<file path="src/rtl/p_addsub_pkg.sv">
// Shared definitions for the packed add/sub datapath and its arbiter:
// one-hot pack-width encodings, the pack-width legality check, the
// lane-boundary helper used by the carry chain, and the hold-register record.
package p_addsub_pkg;

  localparam logic [4:0] PW_32 = 5'b00001;
  localparam logic [4:0] PW_16 = 5'b00010;
  localparam logic [4:0] PW_8  = 5'b00100;
  localparam logic [4:0] PW_4  = 5'b01000;
  localparam logic [4:0] PW_2  = 5'b10000;

  // Registered result stage: one entry, tagged with the requester that issued it.
  typedef struct packed {
    logic        full;
    logic        owner;
    logic [31:0] result;
    logic        err;
  } hold_t;

  // A pack width is legal only when exactly one lane-size bit is set.
  function automatic logic pw_onehot(input logic [4:0] pw);
    return (pw != 5'b00000) && ((pw & (pw - 5'd1)) == 5'b00000);
  endfunction

  // True when bit_idx is the least significant bit of a lane for this width,
  // i.e. where the carry chain must be restarted.
  function automatic logic lane_start(input logic [4:0] bit_idx, input logic [4:0] pw);
    return (bit_idx == 5'd0)
         | (pw[1] & (bit_idx[3:0] == 4'd0))
         | (pw[2] & (bit_idx[2:0] == 3'd0))
         | (pw[3] & (bit_idx[1:0] == 2'd0))
         | (pw[4] & (bit_idx[0]   == 1'b0));
  endfunction

endpackage

</file>
<file path="src/rtl/p_addsub.sv">
// Packed SIMD adder/subtractor: one 32-bit ripple chain that is cut at every
// lane boundary selected by the one-hot pack width. Subtraction is done as
// lhs + ~rhs + 1 with the +1 injected at the bottom of each lane.
module p_addsub
  import p_addsub_pkg::*;
(
  input  logic [31:0] i_lhs,
  input  logic [31:0] i_rhs,
  input  logic [4:0]  i_pw,
  input  logic        i_sub,
  output logic [31:0] o_result
);

  logic [31:0] w_bop;
  logic [31:0] w_sum;
  logic        w_carry;

  // Lane-segmented ripple carry; the carry restarts at each lane base.
  always_comb begin
    w_bop   = i_sub ? ~i_rhs : i_rhs;
    w_sum   = '0;
    w_carry = 1'b0;
    for (int i = 0; i < 32; i++) begin
      if (lane_start(5'(i), i_pw)) begin
        w_carry = i_sub;
      end
      w_sum[i] = i_lhs[i] ^ w_bop[i] ^ w_carry;
      w_carry  = (i_lhs[i] & w_bop[i]) | (w_carry & (i_lhs[i] ^ w_bop[i]));
    end
  end

  assign o_result = w_sum;

endmodule

</file>
<file path="src/rtl/p_addsub_arb.sv">
// Two-requester round-robin front end for the shared packed add/sub datapath.
// A single registered hold stage returns each result on the response channel
// of the requester that issued it; a new operation can be accepted in the same
// cycle the held result drains, so throughput is one op per cycle.
module p_addsub_arb
  import p_addsub_pkg::*;
#(
  parameter int NREQ = 2
) (
  input  logic                 g_clk,
  input  logic                 g_resetn,
  input  logic [NREQ-1:0]      req_valid,
  output logic [NREQ-1:0]      req_ready,
  input  logic [32*NREQ-1:0]   req_lhs,
  input  logic [32*NREQ-1:0]   req_rhs,
  input  logic [5*NREQ-1:0]    req_pw,
  input  logic [NREQ-1:0]      req_sub,
  output logic [NREQ-1:0]      rsp_valid,
  input  logic [NREQ-1:0]      rsp_ready,
  output logic [31:0]          rsp_result,
  output logic                 rsp_err
);

  hold_t       r_hold;
  logic        r_ptr;

  logic        w_drain;
  logic        w_can_accept;
  logic        w_grant_any;
  logic        w_grant_idx;
  logic [1:0]  w_grant;
  logic        w_accept;
  logic [31:0] w_lhs;
  logic [31:0] w_rhs;
  logic [4:0]  w_pw;
  logic        w_sub;
  logic        w_pw_legal;
  logic [31:0] w_dp_result;

  // The held result leaves when its own requester takes it; the other
  // requester's rsp_ready is irrelevant because there is no per-requester buffer.
  assign w_drain      = r_hold.full & rsp_ready[r_hold.owner];
  assign w_can_accept = g_resetn & (~r_hold.full | w_drain);

  // Round-robin grant: the pointer only breaks ties when both requesters are valid.
  always_comb begin
    w_grant_any = 1'b0;
    w_grant_idx = 1'b0;
    case (req_valid)
      2'b01: begin
        w_grant_any = 1'b1;
        w_grant_idx = 1'b0;
      end
      2'b10: begin
        w_grant_any = 1'b1;
        w_grant_idx = 1'b1;
      end
      2'b11: begin
        w_grant_any = 1'b1;
        w_grant_idx = r_ptr;
      end
      default: begin
        w_grant_any = 1'b0;
        w_grant_idx = 1'b0;
      end
    endcase
  end

  assign w_grant   = {w_grant_any & w_grant_idx, w_grant_any & ~w_grant_idx};
  assign req_ready = w_grant & {2{w_can_accept}};
  assign w_accept  = w_grant_any & w_can_accept;

  // Operand mux feeding the shared datapath from the granted requester.
  assign w_lhs      = w_grant_idx ? req_lhs[63:32] : req_lhs[31:0];
  assign w_rhs      = w_grant_idx ? req_rhs[63:32] : req_rhs[31:0];
  assign w_pw       = w_grant_idx ? req_pw[9:5]    : req_pw[4:0];
  assign w_sub      = w_grant_idx ? req_sub[1]     : req_sub[0];
  assign w_pw_legal = pw_onehot(w_pw);

  p_addsub u_p_addsub (
    .i_lhs    (w_lhs),
    .i_rhs    (w_rhs),
    .i_pw     (w_pw),
    .i_sub    (w_sub),
    .o_result (w_dp_result)
  );

  // Hold register and priority pointer; a drain without a new accept only
  // clears full and leaves the last result/err in place.
  always_ff @(posedge g_clk or negedge g_resetn) begin
    if (!g_resetn) begin
      r_hold <= '0;
      r_ptr  <= 1'b0;
    end else if (w_accept) begin
      r_hold.full   <= 1'b1;
      r_hold.owner  <= w_grant_idx;
      r_hold.result <= w_pw_legal ? w_dp_result : 32'h0000_0000;
      r_hold.err    <= ~w_pw_legal;
      r_ptr         <= ~w_grant_idx;
    end else if (w_drain) begin
      r_hold.full <= 1'b0;
    end
  end

  assign rsp_valid  = {r_hold.full & r_hold.owner, r_hold.full & ~r_hold.owner};
  assign rsp_result = r_hold.result;
  assign rsp_err    = r_hold.err;

endmodule

</file>
<file path="config.mk">
export PLATFORM = ihp-sg13g2
export DESIGN_NAME = p_addsub_arb
export DESIGN_NICKNAME = d
export VERILOG_FILES = /design/src/rtl/p_addsub_pkg.sv /design/src/rtl/p_addsub.sv /design/src/rtl/p_addsub_arb.sv
export SDC_FILE = /design/constraint.sdc
export NUM_CORES = 1
export LEC_CHECK = 0
export ABC_AREA = 1
export BUFFER_PORTS_ARGS = -buffer_cell sg13g2_buf_2
export CORE_MARGIN = 22
export CORE_UTILIZATION = 55
export CTS_BUF_LIST = sg13g2_buf_16
export DETAILED_ROUTE_END_ITERATION = 10
export PLACE_DENSITY = 0.88
export REMOVE_ABC_BUFFERS = 1
export SLEW_MARGIN = 20
export SYNTH_ARGS = -nofsm -noshare
export SYNTH_HDL_FRONTEND = slang
export SYNTH_SLANG_ARGS = --single-unit
</file>
<file path="constraint.sdc">
create_clock -name g_clk -period 17.7 [get_ports g_clk]
set_clock_uncertainty 0.1 [all_clocks]
set_input_delay 3.54 -clock g_clk [delete_from_list [all_inputs] [get_ports g_clk]]
set_output_delay 3.54 -clock g_clk [all_outputs]
set_load 0.05 [all_outputs]
</file>
Yosys cells after proc, flatten, opt, wreduce, memory -nomap -nowiden
Cells that the tools add are included.

cells by class
  add/sub/neg operators = 1
  $lt $le $gt $ge = 1
  eq/ne operators = 3
  mux-type cells = 27
  bitwise operators = 178
  reduce and logical (&&, ||, !) cells = 5

operators by type and width
  kind                                                                   count
  32-bit two-way mux                                                     4
  1-bit bitwise AND                                                      69
  1-bit bitwise XOR                                                      64
  1-bit bitwise OR                                                       38
  32-bit inverter                                                        1
  1-bit two-way mux                                                      21
  5-bit bitwise AND                                                      1
  5-bit logical NOT                                                      1
  5-bit two-way mux                                                      1
  5-bit nonzero test                                                     1
  5-bit by 1-bit subtractor with 5-bit output, second input constant     1
  2-bit equality test, second input constant                             2
  1-bit inverter                                                         4
  3-bit OR reduction                                                     1
  2-bit bitwise AND                                                      1
  2-bit by 1-bit equality test with 1-bit output, second input constant  1
  1-bit by 2-bit < comparator with 1-bit output, second input constant   1
  1-bit one-hot mux with 2 select lines                                  1
  2-bit nonzero test                                                     1
  1-bit logical AND                                                      1

word-level totals
  bits in registers = 36
  input bits = 146
  output and inout port bits = 37
  logic and storage cells = 220

Logic depth before layout (Yosys ltp)
Gate-level depths: netlist of the first run.

  depth in word-level cells = 85
  depth in mapped cells = 97
  depth with buffers taken out = 96

Hierarchy
Synthesis of the first run repeated with hierarchy kept, for this count alone.

unflattened totals
  cells, all modules = 584
  area total of the unflattened synthesis = 7702.1 um2

by module, submodules not included
  module        times used  cells each  area each (um2)  sequential area each (um2)
  p_addsub_arb  1           351         5000.4           1763.6
  p_addsub      1           233         2701.6           0.0

Least setup slack after synthesis of the first run
OpenSTA, ideal clock, no wires.

  path kind = input to output
  start point = in req_valid[0]
  end point = out req_ready[1]
  arrival time = 6360 ps
  data required time = 14060 ps
  setup slack = 7700 ps
  cell stages on the path = 18
  path buffers = 15
  path through = nand2_2 nand2_2 buf_8 buf_16 buf_2 buf_1 buf_1 buf_1 buf_1 buf_1 buf_1 buf_1 buf_1 buf_1 buf_1 buf_1 buf_1 nor2_1

between the ends
  word-level cells in the longest chain between the ends = 5
  elaborated cells on any way between the ends = 8
  those cells by class = eq/ne: 3; mux: 2; bitwise: 2; reduce/logical: 1

ends and longest elaborated chain
  item                                                                                          line                RTL
  start: declaration                                                                            p_addsub_arb.sv:12  input logic [NREQ-1:0] req_valid,
  2-bit equality test / 2-bit by 1-bit equality test with 1-bit output (equally long branches)  p_addsub_arb.sv:49  case (req_valid)
  3-bit OR reduction (no source line)                                                           --
  1-bit two-way mux                                                                             p_addsub_arb.sv:49
  1-bit bitwise AND (*)                                                                         p_addsub_arb.sv:69  assign w_grant = {w_grant_any & w_grant_idx, w_grant_any & ~w_grant_idx};
  2-bit bitwise AND (*)                                                                         p_addsub_arb.sv:70  assign req_ready = w_grant & {2{w_can_accept}};
  end: declaration                                                                              p_addsub_arb.sv:13  output logic [NREQ-1:0] req_ready,

Mark *: on every way between the ends. The rest lies on a longest branch, timed or not.

Worst setup path after layout of the first run
  start point = in req_valid[0]
  end point = reg r_hold (netlist bit rsp_result[31])

between the ends
  word-level cells in the longest chain between the ends = 85
  elaborated cells on any way between the ends = 166
  those cells by class = add/sub: 1; eq/ne: 3; mux: 23; bitwise: 135; reduce/logical: 4

ends and longest elaborated chain
  item                                   line                RTL
  2-bit equality test                    p_addsub_arb.sv:49
  1-bit one-hot mux with 2 select lines  p_addsub_arb.sv:49
  32-bit two-way mux                     p_addsub_arb.sv:75  assign w_rhs = w_grant_idx ? req_rhs[63:32] : req_rhs[31:0];
  32-bit inverter                        p_addsub.sv:20      w_bop = i_sub ? ~i_rhs : i_rhs;
  32-bit two-way mux                     p_addsub.sv:20
  1-bit bitwise XOR                      p_addsub.sv:28      w_carry = (i_lhs[i] & w_bop[i]) | (w_carry & (i_lhs[i] ^ w_bop[i]));
  1-bit bitwise AND                      p_addsub.sv:28
  1-bit bitwise OR                       p_addsub.sv:28
  (+69 left out)                         --
  1-bit bitwise OR                       p_addsub.sv:28
  1-bit bitwise AND                      p_addsub.sv:28
  1-bit bitwise OR                       p_addsub.sv:28
  1-bit two-way mux                      p_addsub.sv:24      if (lane_start(5'(i), i_pw)) begin
  1-bit bitwise AND                      p_addsub.sv:28
  1-bit bitwise OR                       p_addsub.sv:28
  1-bit bitwise XOR                      p_addsub.sv:27      w_sum[i] = i_lhs[i] ^ w_bop[i] ^ w_carry;
  32-bit two-way mux                     p_addsub_arb.sv:97  r_hold.result <= w_pw_legal ? w_dp_result : 32'h0000_0000;
  end: declaration                       p_addsub_arb.sv:24  hold_t r_hold;

Parallel ways exist; a longest one is shown, timed or not.
A chain may end at the register's enable or synchronous reset.

==> impl_metrics.tcl, run 1 <==
set metrics [dict create \
    status "completed" \
    clockRootBuffer "buf_16" \
    netlist_area_sq_um 7130 \
    areaGrowthSynthToFinish_pct 26.3 \
    rsz0062_at_grt "no" \
    holdWs_ns 0.188 \
    grt_pass1_vias 4214 \
    synth_ff_type "dfrbpq_1" \
    cts_htree_levels 3 \
    ios 183 \
    dieArea_sq_um 24900 \
    dp_hpwl_mm 16.5 \
    worst_ep_required_time_ns 17.64 \
    post-route-period-util_pct 53.9 \
    drv_cap 0 \
    gp_congestion 0.608 \
    cts_buffers 9 \
    min_path_type "flop to flop" \
    synth_seq_cells 36 \
    core-area_sq_um 12500 \
    clk_pin_slew_worst_paths_ns 0.02 \
    via_count 4307 \
    fin_crit_ns 9.55 \
    fanout_violations 0 \
    drive_gt1_share_pct 35.8 \
    hold_viol 0 \
    rows 29 \
    layout.nets 927 \
    dr.pass1.iters 4 \
    yosysSeqAreaShare_pct 24.7 \
    tap_cells 0 \
    synth_area_leaders "dfrbpq_1, o21ai_1, xnor2_1" \
    clock_sinks 36 \
    tightest_slew_ns 0.481 \
    ys_types 25 \
    finalSetupViolCount 0 \
    post-route-util_pct 72.2 \
    grt_pass1_wl_mm 28.2 \
    crit_path_max_incr_delay_ns 0.44 \
    antenna_found_initial 0 \
    cp_common_cell "nand2_2" \
    clock_path_buffers 2 \
    synth_area_leader_cell "dfrbpq_1" \
    yosysMostFrequentCell "o21ai_1" \
    die_h_um 158 \
    yosysWarnings 1 \
    total_power_mw 0.509 \
    synth_common_cells "o21ai_1, nand2b_1, nand2_1, nand2_2, xnor2_1" \
    cpMaxStageDelayCell "o21ai_1" \
    diodes 0 \
    powerDensity_nw_per_um2 56.6 \
    fmax_ghz 0.105 \
    ant_nets 0 \
    drc 0 \
    multi_input_area_sq_um 4740 \
    critical_path_class "primary input to flop" \
    nFillCells 622 \
    grt.total_usage_pct 10.2 \
    finalSetupTns_ns 0 \
    seq_area_sq_um 1760 \
    worst-path-max-fanout 8 \
    start_util_pct 57.2 \
    syn_inst 605 \
    postCtsResizedCells 0 \
    ir_worst_vdd_uv 1660 \
    avgSynthCellArea_sq_um 11.8 \
    relSlewSlack_pct 80.8 \
    cp-end-kind "flop" \
    dieWidth_um 158 \
    postCtsHoldBufs 0 \
    post_drt_wl_per_cell_um 24.8 \
    clk_latency_ns 0.16 \
    cts_tree "built" \
    arrival_ns 9.49 \
    start_kind "primary input" \
    port_buffers 182 \
    synth_top_cell_area_share_pct 24.7 \
    wl_mm 19.4 \
    p_leak_nw 285 \
    via_per_inst 5.50 \
    slew_viol_final 0 \
    drt_iter0_markers 247 \
    grt_max_degree 9 \
    grt_overflow 0 \
    cts_setup_buffers 0 \
]
per-layer routing:
| metal | GRT usage [%] | wire length [um] | up-vias |
|---|---|---|---|
| Metal1 | - | - | 2264 |
| Metal2 | 26.6 | 10200 | 1889 |
| Metal3 | 15.3 | 8380 | 154 |
| Metal4 | 0.188 | 850 | 0 |
| Metal5 | 0 | 0 | - |
stage by stage:
stage / setup slack, ns / instances / cell area [sq um]
floorplan: 7.44 / 547 / 6620
global placement: 8.47 / 770 / 8570
detailed placement: 8.12 / 770 / 8570
CTS: 8.24 / 783 / 9000
global route: 7.62 / 783 / 9000
finish: 8.15 / 783 / 9000
cell usage in the layout (no fill, tap or decap), drive strengths merged:
master and n:
a22oi 2, nand3 8, nor3 1, a21oi 7
inv 23, nor2 40, dfrbpq 36, nand2b 95
buf 232, xor2 2, nand2 171, xnor2 62
a21o 2, o21ai 100, nor2b 2
power by group:
group / internal, mW / total [mW] / switching, mW
combinational: 0.0880 / 0.252 / 0.164
sequential: 0.145 / 0.153 / 0.00887
clock: 0.0744 / 0.104 / 0.0293
total: 0.307 / 0.509 / 0.202
worst paths after layout:
path	startpoint	end	slack [ns]	cells after the start
max in group asynchronous	g_resetn	rsp_result[19]$_DFFE_PN0P_	13.27	4
min in group asynchronous	g_resetn	r_hold[34]$_DFFE_PN0P_	3.53	1
worst max register to register	r_ptr$_DFFE_PN0P_	rsp_result[31]$_DFFE_PN0P_	11.38	95
worst min-delay path	rsp_result[3]$_DFFE_PN0P_	rsp_result[3]$_DFFE_PN0P_	0.19	2
worst max-delay path	req_valid[0]	rsp_result[31]$_DFFE_PN0P_	8.15	95
worst min register to register	rsp_result[3]$_DFFE_PN0P_	rsp_result[3]$_DFFE_PN0P_	0.19	2
cells by family after synthesis:
family	synth area share [%]
AOI/OAI and AO/OA	14.4
xor gates and xnor gates	13.0
and+or+nand+nor	39.1
buffers and inverters	8.78
DFF	24.7
final cells by class:
cell class                      count  share of cell area [%]
Clock buffer                        9                    4.53
Sequential cell                    36                    19.6
Multi-Input combinational cell    492                    52.7
Inverter                           19                    1.33
Timing Repair Buffer              223                    21.6
Clock inverter                      4                   0.242
worst max-delay path: cells and delay by family:
kind                   cells  cell delay (ns)
AND/OR/NAND/NOR           89             4.72
buffers and inverters      4             0.65
AO/OA/AOI/OAI              2             0.60
flip-flops by register name, indices dropped and copies added, names as in the netlist:
name,cells
r_hold,2
r_ptr,1
rsp_result,32
rsp_err,1
(Power assumes the default switching activity.)
==> inputs of run 2 (changes only) <==
Settings changed: CORE_UTILIZATION 55 to 47, PLACE_DENSITY 0.88 to 0.79.
Clock period 17.7 ns to 7.7 ns, I/O delays scaled along.
==> run 2 against run 1 <==
Sequential power rose by 130%. Non-clock buffer count up 5. Routed wire length decreased by 7.4%. Global-route usage decreased by 1.7 points. Critical path type unchanged. Worst setup slack worse by 7.5 ns. Sequential share of layout area down 0.094 points. Total power increased by 130%. Combinational power is 130% higher.
==> impl_metrics.tcl, run 2 (synthesis results as in run 1) <==
set metrics [dict create \
    dr.pass1.iters 4 \
    pre_cts_ws_ns 0.177 \
    core-area_sq_um 14900 \
    port_buffers 182 \
    gp_congestion 0.580 \
    clk_latency_ns 0.16 \
    layout_setup_ws_ns 0.640 \
    grt_max_degree 9 \
    postCtsHoldBufs 0 \
    cts_tree "built" \
    min_path_type "flop to flop" \
    grt_overflow 0 \
    diodes 0 \
    drt_iter0_markers 196 \
    dieWidth_um 167 \
    relSlewSlack_pct 80.9 \
    clockRootBuffer "buf_16" \
    layout.nets 932 \
    drv_cap 0 \
    start_util_pct 48.0 \
    critical_path_class "primary input to flop" \
    areaGrowthSynthToFinish_pct 26.9 \
    r2r_slack_ns 1.87 \
    dieArea_sq_um 27900 \
    grt_pass1_wl_mm 27.2 \
    post-route-util_pct 60.9 \
    tightest_slew_ns 0.479 \
    hp-start "rsp_result[2]$_DFFE_PN0P_" \
    rows 32 \
    nFillCells 858 \
    via_per_inst 5.27 \
    layoutNonFillerInstCount 788 \
    drive_gt1_share_pct 35.7 \
    grt_pass1_vias 4155 \
    antenna_found_initial 0 \
    via_count 4152 \
    clk_pin_slew_worst_paths_ns 0.02 \
    ir_worst_vdd_uv 3920 \
    seq_area_sq_um 1760 \
    fanout_violations 0 \
    finalSetupViolCount 0 \
    mostFrequentLayoutCell "buf_2" \
    total_power_mw 1.16 \
    hold_viol 0 \
    post-route-period-util_pct 91.7 \
    dp_hpwl_mm 15.7 \
    slew_viol_final 0 \
    ios 183 \
    arrival_ns 7.00 \
    drc 0 \
    dp_cells 770 \
    cts_buffers 9 \
    grt.total_usage_pct 8.48 \
    cts_htree_levels 3 \
    ant_nets 0 \
    rsz0062_at_grt "no" \
    crit_path_max_incr_delay_ns 0.23 \
    p_leak_nw 421 \
    r2r_start "r_ptr$_DFFE_PN0P_" \
    worst_ep_required_time_ns 7.64 \
    postCtsResizedCells 0 \
    cp_common_cell "nand2_2" \
    multi_input_area_sq_um 4740 \
    start_kind "primary input" \
    largest_reg_flops 32 \
    clock_path_buffers 2 \
    post_drt_wl_per_cell_um 22.8 \
    worst-path-max-fanout 8 \
    die_h_um 167 \
    powerDensity_nw_per_um2 128 \
    fin_crit_ns 7.06 \
    clock_sinks 36 \
    fmax_ghz 0.142 \
    status "completed" \
    cp-end-kind "flop" \
    critical_path.startpoint "req_valid[0]" \
    layout_common_cells "buf_2, o21ai_1, nand2b_1, nand2_1, nand2_2" \
    wl_mm 18.0 \
    tap_cells 0 \
    cpMaxStageDelayCell "buf_1" \
]
run 2: cell types whose count changed in the layout (fill, tap and decap cells not counted), sizes merged:
cell	previous run	this run
buf	232	237
run 2: path summary, 6_finish.rpt:
kind / end / cells after the start
max: rsp_result[31]$_DFFE_PN0P_ / 94
min: rsp_result[2]$_DFFE_PN0P_ / 2
max reg2reg: rsp_result[31]$_DFFE_PN0P_ / 96
min reg2reg: rsp_result[2]$_DFFE_PN0P_ / 2
max in group asynchronous: rsp_result[12]$_DFFE_PN0P_ / 4
min in group asynchronous: r_hold[34]$_DFFE_PN0P_ / 1
run 2: repair_timing:
action,4_1_cts,5_1_grt
hold endpoints to repair,0,0
setup buffers,0,5
endpoints found under the setup margin,0,3
run 2: area by class of cell:
class                           count  share of cell area, %
Multi-Input combinational cell    492                   52.4
Timing Repair Buffer              228                   22.0
Sequential cell                    36                   19.5
Clock buffer                        9                   4.51
Inverter                           19                   1.32
Clock inverter                      4                  0.241
run 2: stage by stage:
stage                     TNS, ns  hold slack, ns  instance area (sq um)
after global routing            0           0.206                   9050
after global placement          0           0.177                   8570
after CTS                       0           0.188                   9000
final                           0           0.187                   9050
after detailed placement        0           0.181                   8570
after floorplan             -1.57           0.191                   6620
run 2: report_power, final:
part | switching (mW) | internal [mW]
combinational | 0.364 | 0.204
clock | 0.0674 | 0.171
sequential | 0.0196 | 0.332
run 2: critical path, delay by kind of cell:
family | cells | cell delay, ns
AO/OA/AOI/OAI | 1 | 0.09
XOR/XNOR | 1 | 0.16
buffers and inverters | 4 | 0.69
AND/OR/NAND/NOR | 88 | 4.54
run 2: per-layer routing:
metal,track usage [%],wire [um]
Metal2,21.8,9790
Metal3,13.1,7720
Metal4,0.0322,476
Metal5,0,0
==> inputs of run 3 (changes only) <==
Settings changed: ABC_AREA 1 to unset, CORE_UTILIZATION 47 to 51, PLACE_DENSITY 0.79 to 0.8, REMOVE_ABC_BUFFERS 1 to unset.
==> run 3 against run 2 <==
Count of clock-buffer cells in the layout unchanged. Hold slack got worse by 0.0050 ns. Register-to-register slack better by 2.6 ns. Synthesized cell count is 33% higher. Critical path type unchanged. Critical endpoint unchanged. Largest power group unchanged. Highest routed layer is now Metal5.
==> impl_metrics.tcl, run 3 <==
set metrics [dict create \
    power.switching_mw 0.429 \
    pwr-share-clk_pct 21.0 \
    clock_sinks 36 \
    ios 183 \
    hold_viol 0 \
    cp_top_family "buffers and inverters" \
    synth_top_cell_area_share_pct 17.8 \
    start_kind "primary input" \
    status "completed" \
    grt.total_usage_pct 10.6 \
    drc 0 \
    clockRootBuffer "buf_16" \
    rsz0062_at_grt "no" \
    finalSetupViolCount 0 \
    mostFrequentLayoutCell "buf_2" \
    yosysSeqAreaShare_pct 17.8 \
    arrival_ns 4.61 \
    synth_area_leader_cell "dfrbpq_1" \
    slew_viol_final 0 \
    start_util_pct 52.3 \
    synth_nets 952 \
    port_buffers 182 \
    post_drt_wl_per_cell_um 27.8 \
    layout_common_cells "buf_2, xnor2_1, nand2_1, buf_1" \
    clk_pin_slew_worst_paths_ns 0.02 \
    diodes 0 \
    synth_seq_cells 36 \
    synth_area_leaders "dfrbpq_1, xnor2_1, xor2_1" \
    dp_hpwl_mm 23.1 \
    antenna_found_initial 0 \
    tightest_slew_ns 0.376 \
    wl_metal2_mm 13.1 \
    dieWidth_um 183 \
    seq_power_share_pct 30.1 \
    die_h_um 183 \
    fanout_violations 0 \
    avgSynthCellArea_sq_um 12.3 \
    crit_path_max_incr_delay_ns 0.25 \
    cp-end-kind "flop" \
    layout.nets 1116 \
    routed-wl-metal3_mm 12.7 \
    synth_ff_type "dfrbpq_1" \
    grt_pass1_wl_mm 40.7 \
    dr_wl_metal4_mm 1.20 \
    grt_pass1_vias 6017 \
    path_cells "buf_2 > buf_1 > buf_1 > buf_1 > nand3_1 > nand2_1 > buf_1 > buf_1 > xnor2_1 > o21ai_1 > a21o_1 > nor4_1 > o21ai_1 > a21oi_2 > a221oi_1 > or4_1 > a221oi_1 > xnor2_1 > o21ai_1" \
    ir_worst_vdd_uv 1390 \
    yosysWarnings 1 \
    critical_path_class "primary input to flop" \
    worst_ep_required_time_ns 7.64 \
    fin_crit_ns 4.67 \
    postCtsHoldBufs 0 \
    seq_area_sq_um 1760 \
    layoutNonFillerInstCount 972 \
    clk_latency_ns 0.16 \
    cp_common_cell "buf_1" \
    worst-path-max-fanout 8 \
    cts_buffers 9 \
    clock_path_buffers 2 \
    ant_nets 0 \
    grt_overflow 0 \
    fmax_ghz 0.214 \
    wl_mm 27.0 \
    nFillCells 1101 \
    tap_cells 0 \
    postCtsResizedCells 0 \
    sw_frac_of_total_pct 37.8 \
    syn_inst 806 \
    ys_types 39 \
    rows 36 \
    combPwrFrac_pct 48.9 \
    dieArea_sq_um 33600 \
    areaGrowthSynthToFinish_pct 17.1 \
    via_per_inst 6.17 \
    core-area_sq_um 18900 \
    drt_iter0_markers 316 \
    relSlewSlack_pct 85.0 \
    netlist_area_sq_um 9910 \
    min_path_type "flop to flop" \
    synth_common_cells "xnor2_1, buf_1, nand2_1, o21ai_1, xor2_1" \
    power.internal_mw 0.703 \
    p_leak_nw 515 \
    dp_cells 959 \
    pre_cts_ws_ns 2.94 \
    gp_congestion 0.592 \
    multi_input_area_sq_um 7120 \
    cts_setup_buffers 0 \
    largest_reg_flops 32 \
    grt_max_degree 9 \
    critPathBufInv 6 \
    drv_cap 0 \
    via_count 5998 \
    post-route-period-util_pct 60.7 \
    layout_setup_ws_ns 3.03 \
    cts_tree "built" \
    yosysMostFrequentCell "xnor2_1" \
    powerDensity_nw_per_um2 97.5 \
    drive_gt1_share_pct 21.5 \
    cpMaxStageDelayCell "nand3_1" \
    finalSetupTns_ns 0 \
    dr.pass1.iters 5 \
    cts_htree_levels 3 \
]
run 3: cell count changes after synthesis, sizes merged, moves of 18 or more:
| cell | delta |
|---|---|
| inv | +20 |
| nand3 | +43 |
| a22oi | +39 |
| xnor2 | +28 |
| buf | +29 |
| mux2 | +30 |
| nand2 | -107 |
| a21oi | +49 |
| nand2b | -81 |
| a221oi | +18 |
| xor2 | +55 |
| nor3 | +20 |
| o21ai | -43 |
run 3: layout make-up:
class / instances / share of cell area (%)
Multi-Input combinational cell: 644 / 61.3
Timing Repair Buffer: 240 / 17.8
Sequential cell: 36 / 15.2
Clock buffer: 9 / 3.52
Inverter: 39 / 1.95
Clock inverter: 4 / 0.187
run 3: cell families after synthesis:
| group | count (synthesis) | share of synthesized area, % |
|---|---|---|
| compound gates | 188 | 19.7 |
| xor+xnor | 147 | 21.5 |
| buf+inv | 126 | 10.4 |
| flops | 36 | 17.8 |
| mux | 30 | 5.49 |
| simple gates | 279 | 25.1 |
run 3: worst paths after layout:
path                       cells past startpoint                  startpoint  slack [ns]                         end
setup reg to reg                              16           r_ptr$_DFFE_PN0P_        4.44  rsp_result[31]$_DFFE_PN0P_
hold / removal                                 2  rsp_result[27]$_DFFE_PN0P_        0.18  rsp_result[27]$_DFFE_PN0P_
min in group asynchronous                      1                    g_resetn        1.49  rsp_result[21]$_DFFE_PN0P_
max in group asynchronous                      3                    g_resetn        5.46   rsp_result[5]$_DFFE_PN0P_
setup / recovery                              19                req_valid[1]        3.03  rsp_result[31]$_DFFE_PN0P_
hold reg to reg                                2  rsp_result[27]$_DFFE_PN0P_        0.18  rsp_result[27]$_DFFE_PN0P_
run 3: stage by stage:
stage          utilization (%)  power [mW]  hold WS [ns]  area (sq um)
6_report                  61.3        1.13         0.182         11600
5_1_grt                   61.3        1.19         0.195         11600
4_1_cts                   61.3        1.13         0.186         11600
3_5_place_dp              59.0       0.892         0.179         11200
3_3_place_gp              59.0       0.884         0.174         11200
2_1_floorplan                -       0.760         0.160          9910
run 3: power groups by stage:
stage	Combinational (mW)	Clock (mW)	Sequential, mW
floorplan	0.421	0	0.338
global placement	0.543	0	0.342
detailed placement	0.549	0	0.343
CTS	0.552	0.239	0.342
global route	0.602	0.248	0.345
finish	0.553	0.238	0.341
run 3: tightest hold or removal path, stage by stage (launching register included):
cell and delay [ns]:
dfrbpq_1 0.17, nand2_1 0.04, o21ai_1 0.04
run 3: routing by layer:
metal	share of wire, %	global-route usage (%)
Metal3	47	17.5
Metal5	0.14	0
Metal2	48	25.5
Metal4	4.4	0.201
